$ cat config.mk
export PLATFORM = asap7
export DESIGN_NAME = buzz_arbiter
export DESIGN_NICKNAME = d
export VERILOG_FILES = /design/src/rtl/sound_pkg.sv /design/src/rtl/tone_gen.sv /design/src/rtl/buzz_arbiter.sv
export SDC_FILE = /design/constraint.sdc
export NUM_CORES = 1
export LEC_CHECK = 0
export BUFFER_PORTS_ARGS = -buffer_cell BUFx3_ASAP7_75t_R
export CELL_PAD_IN_SITES_DETAIL_PLACEMENT = 0
export CELL_PAD_IN_SITES_GLOBAL_PLACEMENT = 1
export CORE_MARGIN = 1
export CORE_UTILIZATION = 50
export CORNER = BC
export CTS_CLUSTER_SIZE = 10
export DETAILED_ROUTE_END_ITERATION = 16
export GPL_TIMING_DRIVEN = 0
export PLACE_DENSITY_LB_ADDON = 0.1
export RECOVER_POWER = 50
export SLEW_MARGIN = 10
export SYNTH_ARGS = -nofsm -noshare
export SYNTH_HDL_FRONTEND = slang
export SYNTH_SLANG_ARGS = --single-unit
$ cat constraint.sdc
# times in ps, capacitances in fF
create_clock -name clk25 -period 330 [get_ports clk25]
set_input_delay 16.5 -clock clk25 [delete_from_list [all_inputs] [get_ports clk25]]
set_output_delay 16.5 -clock clk25 [all_outputs]
set_load 2 [all_outputs]
$ cat src/rtl/sound_pkg.sv
// rtl/sound_pkg.sv - shared constants, default tone tables and FSM states for buzz_arbiter
// Purpose: requester indices, default half-period/duration tables (4 requesters),
//          FSM state encoding and the tone counter width.
// Ports:   none (package).
package sound_pkg;

  localparam int SND_HIT   = 0;
  localparam int SND_CLEAR = 1;
  localparam int SND_BOSS  = 2;
  localparam int SND_FIRE  = 3;

  localparam int TONE_W = 16;
  localparam int DUR_W  = 8;

  // Entry i lives at [16*i +: 16]: hit 1 kHz, clear 1.32 kHz, boss 500 Hz, fire 2 kHz.
  localparam logic [4*TONE_W-1:0] HALF_PER_DEF = {16'd6250, 16'd25000, 16'd9470, 16'd12500};
  // Entry i lives at [8*i +: 8], in ms ticks.
  localparam logic [4*DUR_W-1:0]  DUR_DEF      = {8'd30, 8'd200, 8'd250, 8'd80};

  typedef enum logic [1:0] {
    IDLE = 2'b00,
    PLAY = 2'b01,
    GAP  = 2'b10
  } state_t;

endpackage

$ cat src/rtl/tone_gen.sv
// rtl/tone_gen.sv - square-wave generator with half-period counter and load/clear control
// Purpose: counts 0..half-1 and toggles tone at each wrap; half <= 1 toggles every cycle.
// Ports:   clk25, rst_n (sync active-low); load latches half_in and restarts at tone = 0;
//          clear stops at tone = 0; run advances the counter; tone is the square wave.
module tone_gen
  import sound_pkg::*;
(
  input  logic              clk25,
  input  logic              rst_n,
  input  logic              load,
  input  logic              clear,
  input  logic              run,
  input  logic [TONE_W-1:0] half_in,
  output logic              tone
);

  logic [TONE_W-1:0] half_q;
  logic [TONE_W-1:0] cnt;
  logic              wrap;

  // Degenerate half-periods of 0 or 1 wrap every cycle.
  assign wrap = (half_q <= TONE_W'(1)) || (cnt >= half_q - TONE_W'(1));

  always_ff @(posedge clk25) begin
    if (!rst_n) begin
      half_q <= '0;
      cnt    <= '0;
      tone   <= 1'b0;
    end else if (clear) begin
      cnt  <= '0;
      tone <= 1'b0;
    end else if (load) begin
      half_q <= half_in;
      cnt    <= '0;
      tone   <= 1'b0;
    end else if (run) begin
      if (wrap) begin
        cnt  <= '0;
        tone <= ~tone;
      end else begin
        cnt <= cnt + TONE_W'(1);
      end
    end
  end

endmodule

$ cat src/rtl/buzz_arbiter.sv
// rtl/buzz_arbiter.sv - fixed-priority arbiter sharing one piezo output between sound requesters
// Purpose: latches one-cycle requests, grants the lowest index, plays its tone for its
//          duration with preemption by higher priority, then inserts a silent gap.
// Ports:   clk25 system clock; rst_n sync active-low reset; buzz_en enable (0 = mute+flush);
//          req one-cycle request pulses; buzz piezo drive; busy high in PLAY/GAP;
//          active_id current requester (valid while playing); playing high in PLAY.
module buzz_arbiter
  import sound_pkg::*;
#(
  parameter int                      N_REQ         = 4,
  parameter int                      TICK_DIV      = 25000,
  parameter int                      GAP_TICKS     = 4,
  parameter logic [16*N_REQ-1:0]     HALF_PER_FLAT = HALF_PER_DEF,
  parameter logic [8*N_REQ-1:0]      DUR_FLAT      = DUR_DEF
)(
  input  logic             clk25,
  input  logic             rst_n,
  input  logic             buzz_en,
  input  logic [N_REQ-1:0] req,
  output logic             buzz,
  output logic             busy,
  output logic [1:0]       active_id,
  output logic             playing
);

  localparam int TW = (TICK_DIV > 1) ? $clog2(TICK_DIV) : 1;
  localparam int GW = (GAP_TICKS > 0) ? $clog2(GAP_TICKS + 1) : 1;

  state_t             state, state_nx;
  logic [N_REQ-1:0]   pending, pending_nx, cand, grant_mask;
  logic [TW-1:0]      tick_cnt;
  logic               tick;
  logic [DUR_W-1:0]   dur_cnt, dur_nx, dur_sel;
  logic [GW-1:0]      gap_cnt, gap_nx;
  logic [1:0]         id_q, winner;
  logic               any_cand, preempt, grant;
  logic               tone_clear, tone_run;
  logic [TONE_W-1:0]  half_sel;

  // Same-cycle requests take part in arbitration so a pulse can be granted without first
  // sitting in pending.
  assign cand = pending | req;

  always_comb begin
    winner   = 2'd0;
    any_cand = 1'b0;
    for (int i = N_REQ - 1; i >= 0; i--) begin
      if (cand[i]) begin
        winner   = 2'(i);
        any_cand = 1'b1;
      end
    end
  end

  assign grant_mask = N_REQ'(1) << winner;
  assign half_sel   = HALF_PER_FLAT[16*int'(winner) +: 16];
  assign dur_sel    = DUR_FLAT[8*int'(winner) +: 8];
  // winner is the lowest set index, so anything more urgent than the active sound shows here.
  assign preempt    = any_cand && (winner < id_q);
  assign tick       = (tick_cnt == TW'(TICK_DIV - 1));

  always_comb begin
    state_nx   = state;
    pending_nx = pending | req;
    dur_nx     = dur_cnt;
    gap_nx     = gap_cnt;
    grant      = 1'b0;
    tone_clear = 1'b0;
    tone_run   = 1'b0;

    if (!buzz_en) begin
      state_nx   = IDLE;
      pending_nx = '0;
      dur_nx     = '0;
      gap_nx     = '0;
      tone_clear = 1'b1;
    end else begin
      case (state)
        IDLE: begin
          if (any_cand) begin
            grant    = 1'b1;
            state_nx = PLAY;
          end
        end
        PLAY: begin
          if (preempt) begin
            grant = 1'b1;
          end else if (dur_cnt == '0 || (tick && dur_cnt == DUR_W'(1))) begin
            // Leaving on the tick that would reach zero makes PLAY exactly DUR ticks long.
            state_nx   = GAP;
            dur_nx     = '0;
            gap_nx     = '0;
            tone_clear = 1'b1;
          end else begin
            tone_run = 1'b1;
            if (tick) dur_nx = dur_cnt - DUR_W'(1);
          end
        end
        GAP: begin
          if (GAP_TICKS == 0) begin
            state_nx = IDLE;
          end else if (tick) begin
            if (gap_cnt == GW'(GAP_TICKS - 1)) begin
              state_nx = IDLE;
              gap_nx   = '0;
            end else begin
              gap_nx = gap_cnt + GW'(1);
            end
          end
        end
        default: state_nx = IDLE;
      endcase

      // Grant beats a same-cycle request from the winner: its pending bit ends cleared.
      if (grant) begin
        pending_nx = cand & ~grant_mask;
        dur_nx     = dur_sel;
      end
    end
  end

  always_ff @(posedge clk25) begin
    if (!rst_n) begin
      state    <= IDLE;
      pending  <= '0;
      dur_cnt  <= '0;
      gap_cnt  <= '0;
      tick_cnt <= '0;
      id_q     <= 2'd0;
    end else begin
      state    <= state_nx;
      pending  <= pending_nx;
      dur_cnt  <= dur_nx;
      gap_cnt  <= gap_nx;
      // Restarting the tick phase on grant keeps durations exact to one clk25 cycle.
      tick_cnt <= (grant || tick) ? '0 : tick_cnt + TW'(1);
      if (grant) id_q <= winner;
    end
  end

  tone_gen u_tone (
    .clk25   (clk25),
    .rst_n   (rst_n),
    .load    (grant),
    .clear   (tone_clear),
    .run     (tone_run),
    .half_in (half_sel),
    .tone    (buzz)
  );

  assign busy      = (state != IDLE);
  assign playing   = (state == PLAY);
  assign active_id = id_q;

endmodule

# [Word-level counts from Yosys, hierarchy flattened]
# Index checks and enable logic that the tools add are counted.
[word_totals] word_cells=95 ff_bits=67 output_inout_bits=5 inputBits=7
[op_classes] eq_ne=11 magnitude_cmp=3 n_shift=3 n_reduce_logical=19 mux=39 n_bitwise=6 addsub=5
[ops] op="$shiftx 64x7->16 const A" n=1
[ops] op="$mux 8" n=5
[ops] op="$shiftx 32x6->8 const A" n=1
[ops] op="$mux 2" n=9
[ops] op="$add 16x1->16 const B" n=1
[ops] op="$ge 16x16->1" n=1
[ops] op="$le 16x1->1 const B" n=1
[ops] op="$mux 1" n=16
[ops] op="$mux 16" n=1
[ops] op="$sub 16x1->16 const B" n=1
[ops] op="$add 15x1->15 const B" n=1
[ops] op="$eq 15x15->1 const B" n=1
[ops] op="$mux 3" n=4
[ops] op="$eq 8x1->1 const B" n=1
[ops] op="$logic_not 8->1" n=1
[ops] op="$ne 2x2->1 const B" n=4
[ops] op="$sub 8x1->8 const B" n=1
[ops] op="$pmux 2 s3" n=1
[ops] op="$pmux 3 s2" n=1
[ops] op="$reduce_and 2->1" n=3
[ops] op="$reduce_bool 2->1" n=3
[ops] op="$reduce_and 5->1" n=1
[ops] op="$and 4x4->4" n=1
[ops] op="$mux 4" n=1
[ops] op="19 further kinds" n=25

# [Logic depth before layout (Yosys ltp)]
# Gate-level depths: netlist of the first run.
[logic_depth] word_depth=13 ltp_mapped=11 mapped_depth_nobuf=9

# [Modules after synthesis]
# From an unflattened synthesis of the first run, not the netlist that was laid out.
[hier_totals] cells_unflattened=489 area_unflattened_um2=61.090
[modules_own_cells] mod="tone_gen" cells_each=266 seq_area_each_um2=9.623 area_per_inst_um2=33.738 instances=1
[modules_own_cells] mod="buzz_arbiter" cells_each=223 seq_area_each_um2=9.914 area_per_inst_um2=27.352 instances=1

# [Worst setup path before layout of the first run]
# Ideal clock, no wire load.
[synth_path] kind="register to register" start="register pending[0]" end="register u_tone.cnt[14]" n_path_buf=1 stages_incl_launch_ff=11 period_less_slack_ps=289.3 path_slack_ps=40.7 required_ps=315.1 arrival_ps=274.4 setup_time_ps=14.9 path_cell_list="DFFHQNx1 -> INVx2 -> OR4x1 -> AO21x1 -> AO22x2 -> OR5x1 -> BUFx6f -> OR4x2 -> OR4x2 -> OAI21x1 -> AND2x4"
[synth_via] elab_chain_len=9 elab_cells_between_ends=17 classes_between="order compare (1); mux (13); bitwise (1); reduce/logical (2)"
[synth_lines] item="start: declaration" line="buzz_arbiter.sv:30" text="logic [N_REQ-1:0] pending, pending_nx, cand, grant_mask;"
[synth_lines] item="start signal: assignment" line="buzz_arbiter.sv:132" text="pending <= pending_nx;"
[synth_lines] item="$or 4x4->4 (*)" line="buzz_arbiter.sv:42" text="assign cand = pending | req;"
[synth_lines] item="$mux 2" line="buzz_arbiter.sv:48" text="if (cand[i]) begin"
[synth_lines] item="$lt 2x2->1" line="buzz_arbiter.sv:59" text="assign preempt = any_cand && (winner < id_q);"
[synth_lines] item="$logic_and 1x1->1" line="buzz_arbiter.sv:59"
[synth_lines] item="$mux 1" line="buzz_arbiter.sv:86" text="if (preempt) begin"
[synth_lines] item="$pmux 1 s2" line="buzz_arbiter.sv:78" text="case (state)"
[synth_lines] item="$mux 1 (2 in a row)" line="buzz_arbiter.sv:71" text="if (!buzz_en) begin"
[synth_lines] item="$reduce_or 3->1 (no source line)"
[synth_lines] item="end signal: assignment" line="tone_gen.sv:41" text="cnt <= cnt + TONE_W'(1);"
[synth_lines] item="end: declaration" line="tone_gen.sv:18" text="logic [TONE_W-1:0] cnt;"
# Every way passes the cells marked *; elsewhere a longest branch is shown, timed or not. The select of a mux whose other input is x is not followed.
# A chain may end at the register's enable or synchronous reset.

# [Worst setup path after layout of the first run]
[layout_path] start="register id_q[0], in the netlist active_id[0]" end="register u_tone.cnt[14]"
[layout_via] elab_chain_len=7 elab_cells_between_ends=13 classes_between="order compare (1); mux (10); reduce/logical (2)"
[layout_lines] item="start: declaration" line="buzz_arbiter.sv:35" text="logic [1:0] id_q, winner;"
[layout_lines] item="start signal: assignment" line="buzz_arbiter.sv:137" text="if (grant) id_q <= winner;"
[layout_lines] item="$lt 2x2->1 (*)" line="buzz_arbiter.sv:59"
[layout_lines] item="$logic_and 1x1->1 (*)" line="buzz_arbiter.sv:59"
[layout_lines] item="$mux 1" line="buzz_arbiter.sv:86"
[layout_lines] item="$pmux 1 s2" line="buzz_arbiter.sv:78"
[layout_lines] item="$mux 1 (2 in a row)" line="buzz_arbiter.sv:71"
[layout_lines] item="$reduce_or 3->1 (no source line)"
# Marks and branches as above.

==> results of run 1 <==
==> cells in the mapped netlist (3+ instances only) <==
cell / n
AO221x1: 6
AND3x1: 30
XOR2x2: 9
XNOR2x2: 14
OR4x2: 3
MAJx2: 3
AND2x2: 20
DFFHQNx1: 58
AO21x1: 22
NAND2x1: 28
OR4x1: 5
BUFx6f: 3
OR3x1: 17
OA21x2: 17
AND4x1: 10
AOI211x1: 3
OR3x4: 4
OR2x2: 6
OA211x2: 14
AOI21x1: 7
AND2x4: 9
NOR2x1: 12
BUFx2: 11
OAI21x1: 11
INVx1: 38
==> worst max path at each step <==
stage | end | slack, ps | cells after the start
floorplan | u_tone.cnt[14]$_SDFFE_PP0P_ | 41 | 10
global placement | u_tone.cnt[14]$_SDFFE_PP0P_ | 23 | 11
detailed placement | u_tone.cnt[14]$_SDFFE_PP0P_ | 22 | 11
CTS | u_tone.cnt[0]$_SDFFE_PP0P_ | 23 | 11
global route | u_tone.cnt[0]$_SDFFE_PP0P_ | 7 | 11
finish | u_tone.cnt[14]$_SDFFE_PP0P_ | 18 | 11
==> per-stage QoR <==
stage,power [mW],setup WS (ps)
after floorplan,0.479,40.7
after global placement,0.500,23.1
after detailed placement,0.501,22.2
after CTS,0.795,22.7
after global routing,0.812,7.48
final,0.790,18.3
==> registers in the layout, indices dropped and copies added (netlist names) <==
name and flops:
u_tone.cnt 15, active_id 2, tick_cnt 15, u_tone.tone 1
pending 4, state 2, dur_cnt 8, u_tone.half_q 8
gap_cnt 3
==> power groups by stage <==
stage,Sequential (mW),Combinational (mW),Clock (mW)
finish,0.294,0.196,0.300
CTS,0.294,0.197,0.304
floorplan,0.303,0.175,0
global placement,0.305,0.196,0
global route,0.295,0.205,0.312
detailed placement,0.305,0.196,0
==> metal layers <==
| layer | vias to the layer above | global-route usage, % | wire length [µm] |
|---|---|---|---|
| M3 | 103 | 16.3 | 433 |
| M4 | 26 | 3.08 | 43 |
| M1 | 1382 | - | - |
| M5 | 0 | 2.05 | 21 |
| M7 | - | 0 | 0 |
| M6 | 0 | 0 | 0 |
| M2 | 1803 | 16.7 | 343 |
==> worst max-delay path, stage by stage (launching register included) <==
cell,delay (ps)
DFFHQNx1,38
BUFx2,25
AND5x1,43
AND2x2,25
XNOR2x2,26
AO21x1,14
OA21x2,16
OA33x2,27
OA211x2,27
OA21x2,28
BUFx6f,21
AND2x4,17
==> final cells by class <==
cell class | instances | area (µm²)
fillers | 539 | 41.2
multi-input cells | 270 | 29.4
flip-flops and latches | 58 | 16.9
clock buffers | 15 | 2.46
well taps | 72 | 2.10
inverters | 39 | 1.72
plain buffers | 16 | 1.37
repair buffers | 12 | 0.962
==> kinds of logic after synthesis <==
| group | count (synthesis) |
|---|---|
| flip-flops | 58 |
| AND/OR/NAND/NOR | 154 |
| adder cells (fa/ha/maj) | 3 |
| buffers and inverters | 55 |
| XOR/XNOR | 25 |
| AO/OA/AOI/OAI | 88 |
==> timing repair <==
action,4_1_cts,5_1_grt
hold endpoints to repair,6,1
setup endpoints to repair,0,0
hold buffers,1,1
==> summary.md, run 1 <==
| Metric | Value |
|---|---|
| Status | `complete, no violations` |
| Pwr Density | `14400 nW/µm²` |
| Adder and majority gate portion of the synthesized area | `less than 1%` |
| Max Root-Sink Buffers | `2` |
| Reg-to-Reg End | `u_tone.cnt[14]$_SDFFE_PP0P_` |
| Final ANT Viol Nets | `0` |
| Sequential share of the synthesized area | `about a third` |
| Critical Path RT | `376 ps` |
| Worst-skew pair later-pin latency | `46 ps` |
| TNS Setup | `0 ps` |
| Cts repair resizes | `0` |
| Vias in the first global route | `between 3000 and 4000` |
| Worst-path clk slew | `around 22 ps` |
| Most common cell after layout, fill and taps aside | `DFFHQNx1` |
| Pint | `around 0.58 mW` |
| Synth area leader | `DFFHQNx1` |
| I/O Buffers | `10` |
| RD Place Congestion | `between 0.5 and 0.6` |
| GRT overflow | `0` |
| Worst-path fanout max | `10` |
| HPWL Detailed | `around 630 µm` |
| Xor and xnor area share after synthesis | `approximately 8%` |
| Period utilization | `between 90% and 100%` |
| Synth Flop Type | `DFFHQNx1` |
| Layout overhead on the synthesized area | `11.0%` |
| Worst relative slew slack | `about 84%` |
| Routed WL | `between 800 and 900 µm` |
| Data arrival, critical path | `about 360 ps` |
| Ys async rst share | `0%` |
| CTS Buf Count | `9` |
| # DRC | `0` |
| Final setup viols | `0` |
| Core area | `96.1 µm²` |
| Largest net degree at the start of global routing | `11` |
| Logic pwr share | `24.8%` |
| Hold wc startpoint | `req[3]` |
| Syn Inst Count | `approximately 380` |
| Tightest Hold Check Type | `input pin to register` |
| RSZ-0062 raised after global routing | `no` |
| Max rail drop VDD | `approximately 6.7 mV` |
| Clock Power Share | `between 30% and 40%` |
| Fin area | `54.9 µm²` |
| Final Util | `a little under three fifths` |
| Hold Fails Final Rpt | `0` |
| Synth cell types | `42` |
| Slew Viols, Final | `0` |
| Hold Path Cell Cnt | `4` |
| TritonRoute pass-1 iters | `4` |
| Syn Area/Cell | `between 0.1 and 0.15 µm²` |
| Beginning of the critical path | `active_id[0]$_SDFFE_PN0P_` |
| Via/cell ratio | `6.88` |
| Reg power frac | `between 30% and 40%` |
| Fin crit period | `a little over 300 ps` |
| Most frequent cells in the layout | `58 x DFFHQNx1, 38 x INVx1, 30 x AND3x1` |
| Switching share of power | `a little over a quarter` |
| R2R depth | `11` |
| FF-to-FF Start | `active_id[0]$_SDFFE_PN0P_` |
| CTS tree | `built` |
| Row cnt | `36` |
| Placed cell count | `465` |
| Die ar. | `between 100 and 150 µm²` |
| FF-to-FF setup slack | `between 15 and 20 ps` |
| Clock skew | `about 3.7 ps` |
| Postcts setup bufs | `0` |
| Critical path class | `register to register` |
| Placed Area | `52.4 µm²` |
| Worst hold margin | `around 6.4 ps` |
| Synth Register Bits | `58` |
| Root buf cell | `BUFx2` |
| GRT Total Usage | `between 7 and 8%` |
| Die Width | `approximately 12 µm` |
| I/O pins | `12` |
| MaxCap Viol Count | `0` |
| Initial core utilization | `51.5%` |
| WHS Endpoint | `pending[3]$_SDFF_PN0_` |
| Slew @ Worst Pin | `52.6 ps` |
| CTS sink cnt | `slightly below 60` |
| Main area contributors after synthesis | `DFFHQNx1 34%, AND3x1 5.3%, NAND2x1 5.0%` |
| Post-synthesis compound-gate area fraction | `approximately a fifth` |
| Startpoint Class | `register` |
| Leak | `36.8 nW` |
| Share of layout cells above drive strength 1 | `37.6%` |
| Number of nets in the layout | `413` |
| Synth warnings | `1` |
| WL/cell | `between 1.5 and 2 µm` |
| Diode count | `0` |
| Drt initial violations | `60` |
| Fin cells | `482` |
| Global-route wire length before repair | `around 1.4 mm` |
| Die height | `between 10 and 15 µm` |
| H-tree depth | `3` |
| Net Sw Power | `around 0.21 mW` |
| CP Capture Type | `register` |
| Post-synthesis simple-gate area fraction | `approximately 30%` |
| Max Fclk | `between 3 and 4 GHz` |
| Vias | `around 3300` |
| Post-Synthesis Cell Area | `49.4 µm²` |
| Synth top area share | `between 30% and 40%` |
| Largest family of logic cells by synthesized area | `simple AND/OR/NAND/NOR gates` |
| Post-synth net total | `approximately 400` |
Power figures use the tool's default switching activity.
==> inputs of run 2 (changes only) <==
--- a/config.mk
+++ b/config.mk
@@ -9,8 +9,9 @@
 export CELL_PAD_IN_SITES_DETAIL_PLACEMENT = 0
 export CELL_PAD_IN_SITES_GLOBAL_PLACEMENT = 1
 export CORE_MARGIN = 1
-export CORE_UTILIZATION = 50
+export CORE_UTILIZATION = 46
 export CORNER = BC
+export CTS_BUF_LIST = BUFx8_ASAP7_75t_R
 export CTS_CLUSTER_SIZE = 10
 export DETAILED_ROUTE_END_ITERATION = 16
 export GPL_TIMING_DRIVEN = 0
==> constraint.sdc (replaced) <==
# times in ps, capacitances in fF
create_clock -name clk25 -period 270 [get_ports clk25]
set_input_delay 13.5 -clock clk25 [delete_from_list [all_inputs] [get_ports clk25]]
set_output_delay 13.5 -clock clk25 [all_outputs]
set_load 2 [all_outputs]
==> run 2 against run 1 <==
  * The flow now finishes with violations (setup timing)
  * Die area grew 7.2%
  * Core utilization shrank 1.7 points
  * First-iteration DRC count up 33%
  * Global-route usage down 0.30 points
  * Final cell count grew 7.9%
  * Total power increased by 23%
  * Combinational power rose by 44%
  * Fmax up 13%
  * Critical path depth is 1 higher
  * Critical path type unchanged
  * Largest power group is now sequential cells
  * Highest routed layer unchanged
==> summary.md, run 2 (synthesized netlist as in run 1, its figures left out) <==
| Metric | Value |
|---|---|
| Critical Path RT | `305 ps (was 376 ps)` |
| # DRC | `0 (unchanged)` |
| Top Metal Used | `M5 (unchanged)` |
| GRT overflow | `0 (unchanged)` |
| R2R depth | `12 (was 11)` |
| FF-to-FF setup slack | `-7 ps (was 18 ps)` |
| Row cnt | `38 (was 36)` |
| Max Fclk | `3.61 GHz (was 3.21 GHz)` |
| Diode count | `0 (unchanged)` |
| Max rail drop VDD | `5.68 mV (was 6.69 mV)` |
| M2 WL | `366 µm (was 343 µm)` |
| Final ANT Viol Nets | `0 (unchanged)` |
| Vias | `3464 (was 3314)` |
| RD Place Congestion | `0.513 (was 0.512)` |
| Startpoint Class | `register (unchanged)` |
| CTS tree | `built (unchanged)` |
| Worst-path fanout max | `5 (was 10)` |
| H-tree depth | `3 (unchanged)` |
| Die height | `12.4 µm (was 11.9 µm)` |
| Most frequent cells in the layout | `56 x DFFHQNx1, 40 x INVx1, 34 x BUFx3 (was 58 x DFFHQNx1, 38 x INVx1, 30 x AND3x1)` |
| Layout overhead on the synthesized area | `18.8% (was 11.0%)` |
| FF-to-FF Start | `active_id[0]$_SDFFE_PN0P_ (unchanged)` |
| MaxCap Viol Count | `0 (unchanged)` |
| Pwr Density | `16600 nW/µm² (was 14400 nW/µm²)` |
| Critical path's slowest cell | `DFFHQNx1 (was AND5x1)` |
| I/O pins | `12 (unchanged)` |
| Setup WS post-layout | `-7.01 ps (was 18.3 ps)` |
| Worst-path clk slew | `11 ps (was 22 ps)` |
| I/O Buffers | `10 (unchanged)` |
| Final Util | `55.5% (was 57.1%)` |
| Leak | `41.9 nW (was 36.8 nW)` |
| Failing checks | `setup timing` |
| Beginning of the critical path | `active_id[0]$_SDFFE_PN0P_ (unchanged)` |
| Top Registers | `tick_cnt (15), u_tone.cnt (15) (unchanged)` |
| Vias in the first global route | `3297 (was 3140)` |
| Die Width | `12.4 µm (was 11.9 µm)` |
| Slew @ Worst Pin | `43.3 ps (was 52.6 ps)` |
| Worst-skew pair later-pin latency | `40 ps (was 46 ps)` |
| CP Capture Type | `register (unchanged)` |
| Final setup viols | `13 (was 0)` |
| WL/cell | `1.73 µm (was 1.74 µm)` |
| Worst-path cell chain | `BUFx6f -> BUFx3 -> AND2x4 -> XNOR2x2 -> OA22x2 -> AO221x1 -> AND2x2 -> OA33x2 -> OA211x2 -> OA21x2 -> BUFx6f -> AND2x4 (was BUFx2 -> AND5x1 -> AND2x2 -> XNOR2x2 -> AO21x1 -> OA21x2 -> OA33x2 -> OA211x2 -> OA21x2 -> BUFx6f -> AND2x4)` |
| RSZ-0062 raised after global routing | `yes (was no)` |
| Fin crit period | `277 ps (was 312 ps)` |
| Initial core utilization | `46.7% (was 51.5%)` |
| Routed WL | `901 µm (was 841 µm)` |
| Share of layout cells above drive strength 1 | `43.9% (was 37.6%)` |
| Slew Viols, Final | `0 (unchanged)` |
| Via/cell ratio | `6.66 (was 6.88)` |
| CTS sink cnt | `58 (unchanged)` |
| Setup WS pre-CTS | `-28.3 ps (was 22.2 ps)` |
| Reg-to-Reg End | `u_tone.cnt[14]$_SDFFE_PP0P_ (unchanged)` |
| Root buf cell | `BUFx8 (was BUFx2)` |
| TritonRoute pass-1 iters | `3 (was 4)` |
| Core area | `106 µm² (was 96.1 µm²)` |
| HPWL Detailed | `639 µm (was 626 µm)` |
| CTS Buf Count | `9 (unchanged)` |
| GRT Total Usage | `7.53% (was 7.83%)` |
| Clock skew | `1.99 ps (was 3.67 ps)` |
| Max Root-Sink Buffers | `2 (unchanged)` |
| Drt initial violations | `80 (was 60)` |
| Status | `complete, but fails checks (was complete, no violations)` |
| Worst relative slew slack | `86.5% (was 83.5%)` |
| Critical path class | `register to register (unchanged)` |
| Hold Fails Final Rpt | `0 (unchanged)` |
| Most common cell after layout, fill and taps aside | `DFFHQNx1 (unchanged)` |
| Max incr delay on CP | `38 ps (was 43 ps)` |
| Die ar. | `153 µm² (was 143 µm²)` |
| Largest net degree at the start of global routing | `11 (unchanged)` |
| Worst Setup EP | `u_tone.cnt[14]$_SDFFE_PP0P_ (unchanged)` |
| Period utilization | `103% (was 94.4%)` |
| Data arrival, critical path | `312 ps (was 357 ps)` |
| Tightest Hold Check Type | `input pin to register (unchanged)` |
| Number of nets in the layout | `446 (was 413)` |
| M3 wire length | `473 µm (was 433 µm)` |
| M4 WL | `45 µm (was 43 µm)` |
| Global-route wire length before repair | `1.49 mm (was 1.42 mm)` |
## run 2: changes by cell type in the layout (fill, tap and decap cells not counted), moves of 3 or more
cell / before / now
AND2x2: 20 / 17
AND2x4: 9 / 12
BUFx12: 4 / 0
BUFx2: 27 / 16
BUFx3: 7 / 34
BUFx6f: 2 / 11
BUFx8: 0 / 12
OR3x1: 17 / 14
OR3x2: 1 / 4
## run 2: cell type report
| class | instances | area, µm² |
|---|---|---|
| Fill cell | 598 | 47.1 |
| Inverter | 39 | 1.72 |
| Multi-Input combinational cell | 270 | 29.8 |
| Buffer | 16 | 1.55 |
| Clock buffer | 12 | 2.10 |
| Sequential cell | 58 | 16.9 |
| Tap cell | 76 | 2.22 |
| Clock inverter | 4 | 0.204 |
| Timing Repair Buffer | 45 | 4.20 |
## run 2: how the worst min path moves through the flow
stage | start | end | slack (ps) | cells past startpoint
after CTS | rst_n | u_tone.half_q[12]$_SDFFE_PN0P_ | 6 | 3
after global routing | rst_n | u_tone.half_q[12]$_SDFFE_PN0P_ | 6 | 3
final | rst_n | u_tone.half_q[12]$_SDFFE_PN0P_ | 7 | 3
after detailed placement | rst_n | u_tone.half_q[12]$_SDFFE_PN0P_ | 37 | 2
after floorplan | rst_n | u_tone.half_q[11]$_SDFFE_PN0P_ | 34 | 2
after global placement | rst_n | u_tone.half_q[12]$_SDFFE_PN0P_ | 38 | 2
## run 2: routing by layer
metal / track usage [%] / vias to the layer above
M3: 16.0 / 115
M1: - / 1449
M5: 1.85 / 0
M4: 2.21 / 14
M2: 16.4 / 1886
M7: 0 / -
M6: 0 / 0
## run 2: worst max-delay path, delay by kind of cell (launching register included)
kind	cells	cell delay [ps]
AOI/OAI and AO/OA	5	115
buffers and inverters	3	47
and+or+nand+nor	3	44
DFF	1	38
xor gates and xnor gates	1	24
## run 2: power breakdown
part           switching (mW)  total [mW]  internal (mW)
clock network           0.124       0.327          0.203
registers              0.0153       0.362          0.347
logic                   0.125       0.283          0.157
total                   0.265       0.972          0.708
## run 2: timing repair
item	in CTS	in global routing
pin swaps	13	12
hold buffers	1	0
setup endpoints to repair	20	30
setup buffers	21	12
endpoints found under the hold margin	3	0
resized for setup	12	4
cloned	1	0
## run 2: per-stage QoR
stage | hold slack, ps | setup TNS, ps | area [µm²] | std cells | power [mW]
after global placement | 37.6 | -277 | 52.9 | 469 | 0.617
final | 6.86 | -51.0 | 58.7 | 520 | 0.972
after floorplan | 33.7 | -67.0 | 49.8 | 383 | 0.589
after CTS | 6.48 | -71.6 | 57.7 | 508 | 0.973
after detailed placement | 37.3 | -277 | 52.9 | 469 | 0.617
after global routing | 6.43 | -149 | 58.7 | 520 | 1.00
==> inputs of run 3 (changes only) <==
--- a/config.mk
+++ b/config.mk
@@ -8,6 +8,7 @@
 export BUFFER_PORTS_ARGS = -buffer_cell BUFx3_ASAP7_75t_R
 export CELL_PAD_IN_SITES_DETAIL_PLACEMENT = 0
 export CELL_PAD_IN_SITES_GLOBAL_PLACEMENT = 1
+export CORE_ASPECT_RATIO = 1.2
 export CORE_MARGIN = 1
 export CORE_UTILIZATION = 46
 export CORNER = BC
@@ -15,6 +16,7 @@
 export CTS_CLUSTER_SIZE = 10
 export DETAILED_ROUTE_END_ITERATION = 16
 export GPL_TIMING_DRIVEN = 0
+export HOLD_SLACK_MARGIN = 15.0
 export PLACE_DENSITY_LB_ADDON = 0.1
 export RECOVER_POWER = 50
 export SLEW_MARGIN = 10
==> run 3 against run 2 <==
  * The flow still finishes with violations (setup timing)
  * Core utilization is 0.21 points higher
  * Worst hold slack better by 12 ps
  * Sequential cell count stayed put
  * Combinational power is 4% lower
  * Clock-buffer cell count is 2 lower
  * Critical path depth is 1 lower
  * Final cell count is 0.19% higher
  * Via count is 0.23% lower
  * Non-clock buffer count is 5 lower
  * Wire length is 1.9% higher
  * Sequential power hardly changed
  * Total power is 1.8% lower
  * Critical path type unchanged
  * Largest power group unchanged
==> summary.md, run 3 (synthesized netlist as in run 1, its figures left out) <==
| Metric | Value |
|---|---|
| Max Root-Sink Buffers | `2 (unchanged)` |
| GRT overflow | `0 (unchanged)` |
| Max rail drop VDD | `5.10 mV (was 5.68 mV)` |
| Vias | `3456 (was 3464)` |
| CP Capture Type | `register (unchanged)` |
| HPWL Detailed | `657 µm (was 639 µm)` |
| Vias in the first global route | `3357 (was 3297)` |
| Status | `complete, but fails checks (unchanged)` |
| Most frequent cells in the layout | `56 x DFFHQNx1, 38 x INVx1, 30 x AND3x1, 30 x BUFx3, 28 x NAND2x1 (was 56 x DFFHQNx1, 40 x INVx1, 34 x BUFx3)` |
| Initial core utilization | `47.5% (was 46.7%)` |
| Core area | `104 µm² (was 106 µm²)` |
| Fillcell total | `585 (was 598)` |
| Worst-path fanout max | `5 (unchanged)` |
| Die Width | `11.5 µm (was 12.4 µm)` |
| Final setup viols | `19 (was 13)` |
| Diode count | `0 (unchanged)` |
| Worst relative slew slack | `86.2% (was 86.5%)` |
| FF+latch area | `16.9 µm² (unchanged)` |
| MaxCap Viol Count | `0 (unchanged)` |
| Failing checks | `setup timing (unchanged)` |
| RD Place Congestion | `0.503 (was 0.513)` |
| RSZ-0062 raised after global routing | `yes (unchanged)` |
| # DRC | `0 (unchanged)` |
| I/O Buffers | `10 (unchanged)` |
| I/O pins | `12 (unchanged)` |
| GRT Total Usage | `7.59% (was 7.53%)` |
| Pwr Density | `16500 nW/µm² (was 16600 nW/µm²)` |
| Worst-skew pair later-pin latency | `40 ps (about the same)` |
| CTS Buf Count | `9 (unchanged)` |
| Hold Fails Final Rpt | `0 (unchanged)` |
| Share of layout cells above drive strength 1 | `42.8% (was 43.9%)` |
| Slew Viols, Final | `0 (unchanged)` |
| Tightest Hold Check Type | `input pin to register (unchanged)` |
| Top Registers | `tick_cnt (15), u_tone.cnt (15) (unchanged)` |
| CTS sink cnt | `58 (unchanged)` |
| CTS tree | `built (unchanged)` |
| Slew @ Worst Pin | `44.0 ps (was 43.3 ps)` |
| Worst hold margin | `19.0 ps (was 6.86 ps)` |
| Number of nets in the layout | `441 (was 446)` |
| Setup WS post-layout | `-6.65 ps (was -7.01 ps)` |
| Max Fclk | `3.61 GHz (about the same)` |
| Final ANT Viol Nets | `0 (unchanged)` |
| Fin crit period | `277 ps (about the same)` |
| Layout overhead on the synthesized area | `17.2% (was 18.8%)` |
| H-tree depth | `3 (unchanged)` |
| Die ar. | `153 µm² (about the same)` |
| Row cnt | `41 (was 38)` |
| Die height | `13.4 µm (was 12.4 µm)` |
| Critical path class | `register to register (unchanged)` |
| Global-route wire length before repair | `1.53 mm (was 1.49 mm)` |
| TritonRoute pass-1 iters | `4 (was 3)` |
| Setup WS pre-CTS | `-28.5 ps (was -28.3 ps)` |
| Final Util | `55.7% (was 55.5%)` |
| WL/cell | `1.76 µm (was 1.73 µm)` |
| Critical Path RT | `304 ps (was 305 ps)` |
| Routed WL | `918 µm (was 901 µm)` |
| Via/cell ratio | `6.63 (was 6.66)` |
| Data arrival, critical path | `311 ps (was 312 ps)` |
| Total power | `0.955 mW (was 0.972 mW)` |
| Largest net degree at the start of global routing | `12 (was 11)` |
| Period utilization | `102% (was 103%)` |
| Drt initial violations | `85 (was 80)` |
| Root buf cell | `BUFx8 (unchanged)` |
| Multi-input gate area | `29.7 µm² (was 29.8 µm²)` |
| Startpoint Class | `register (unchanged)` |
| Worst-path clk slew | `11 ps (about the same)` |
| Leak | `40.1 nW (was 41.9 nW)` |
| Clock skew | `2.71 ps (was 1.99 ps)` |
| Most common cell after layout, fill and taps aside | `DFFHQNx1 (unchanged)` |
## run 3: timing repair
| item | in CTS | in global routing |
|---|---|---|
| cloned | 1 | 0 |
| hold buffers | 5 | 0 |
| hold endpoints to repair | 11 | 0 |
| gates resized for setup | 12 | 3 |
| pin swaps | 8 | 6 |
| setup endpoints to repair | 17 | 32 |
| setup buffers | 19 | 7 |
## run 3: worst paths after layout
check | slack [ps] | startpoint | cells after the start | end
worst min-delay path | 19 | req[2] | 4 | pending[2]$_SDFF_PN0_
worst max register to register | -7 | u_tone.half_q[5]$_SDFFE_PN0P_ | 11 | u_tone.cnt[13]$_SDFFE_PP0P_
worst max-delay path | -7 | u_tone.half_q[5]$_SDFFE_PN0P_ | 11 | u_tone.cnt[13]$_SDFFE_PP0P_
worst min register to register | 47 | tick_cnt[13]$_SDFF_PP0_ | 2 | tick_cnt[13]$_SDFF_PP0_
## run 3: cell type report
class | count | area share, %
multi-input cells | 270 | 51.2
flip-flops and latches | 58 | 29.2
repair buffers | 42 | 6.39
well taps | 82 | 4.13
clock buffers | 10 | 3.02
inverters | 39 | 2.97
plain buffers | 14 | 2.16
clock inverters | 6 | 0.856
## run 3: critical path: stages, from the launching register on
cell and delay (ps):
DFFHQNx1 38, BUFx6f 15, AND5x2 33, AND2x4 17, XNOR2x2 25, AO21x1 14, OA21x2 17, OA33x2 27
OA211x2 25, OA21x2 24, BUFx6f 18, AND2x4 15
## run 3: per-stage QoR
stage          cells  setup TNS (ps)  cell area, µm²
6_report         521           -58.6            57.9
5_1_grt          521            -266            57.9
4_1_cts          516           -84.9            57.7
2_1_floorplan    383           -67.0            49.8
3_5_place_dp     475            -280            53.1
3_3_place_gp     475            -273            53.1
## run 3: routing by layer
metal / up-vias / wire length [µm] / track usage (%) / share of wire [%]
M1: 1439 / - / - / -
M2: 1904 / 368 / 16.0 / 40
M5: 0 / 25 / 2.40 / 2.7
M3: 94 / 484 / 16.3 / 53
M6: 0 / 0 / 0 / 0
M7: - / 0 / 0 / 0
M4: 19 / 39 / 2.15 / 4.2
## run 3: power by group
group | switching [mW] | leakage, nW | internal [mW]
sequential | 0.0155 | 9.59 | 0.347
clock | 0.141 | 1.88 | 0.179
combinational | 0.123 | 28.7 | 0.149
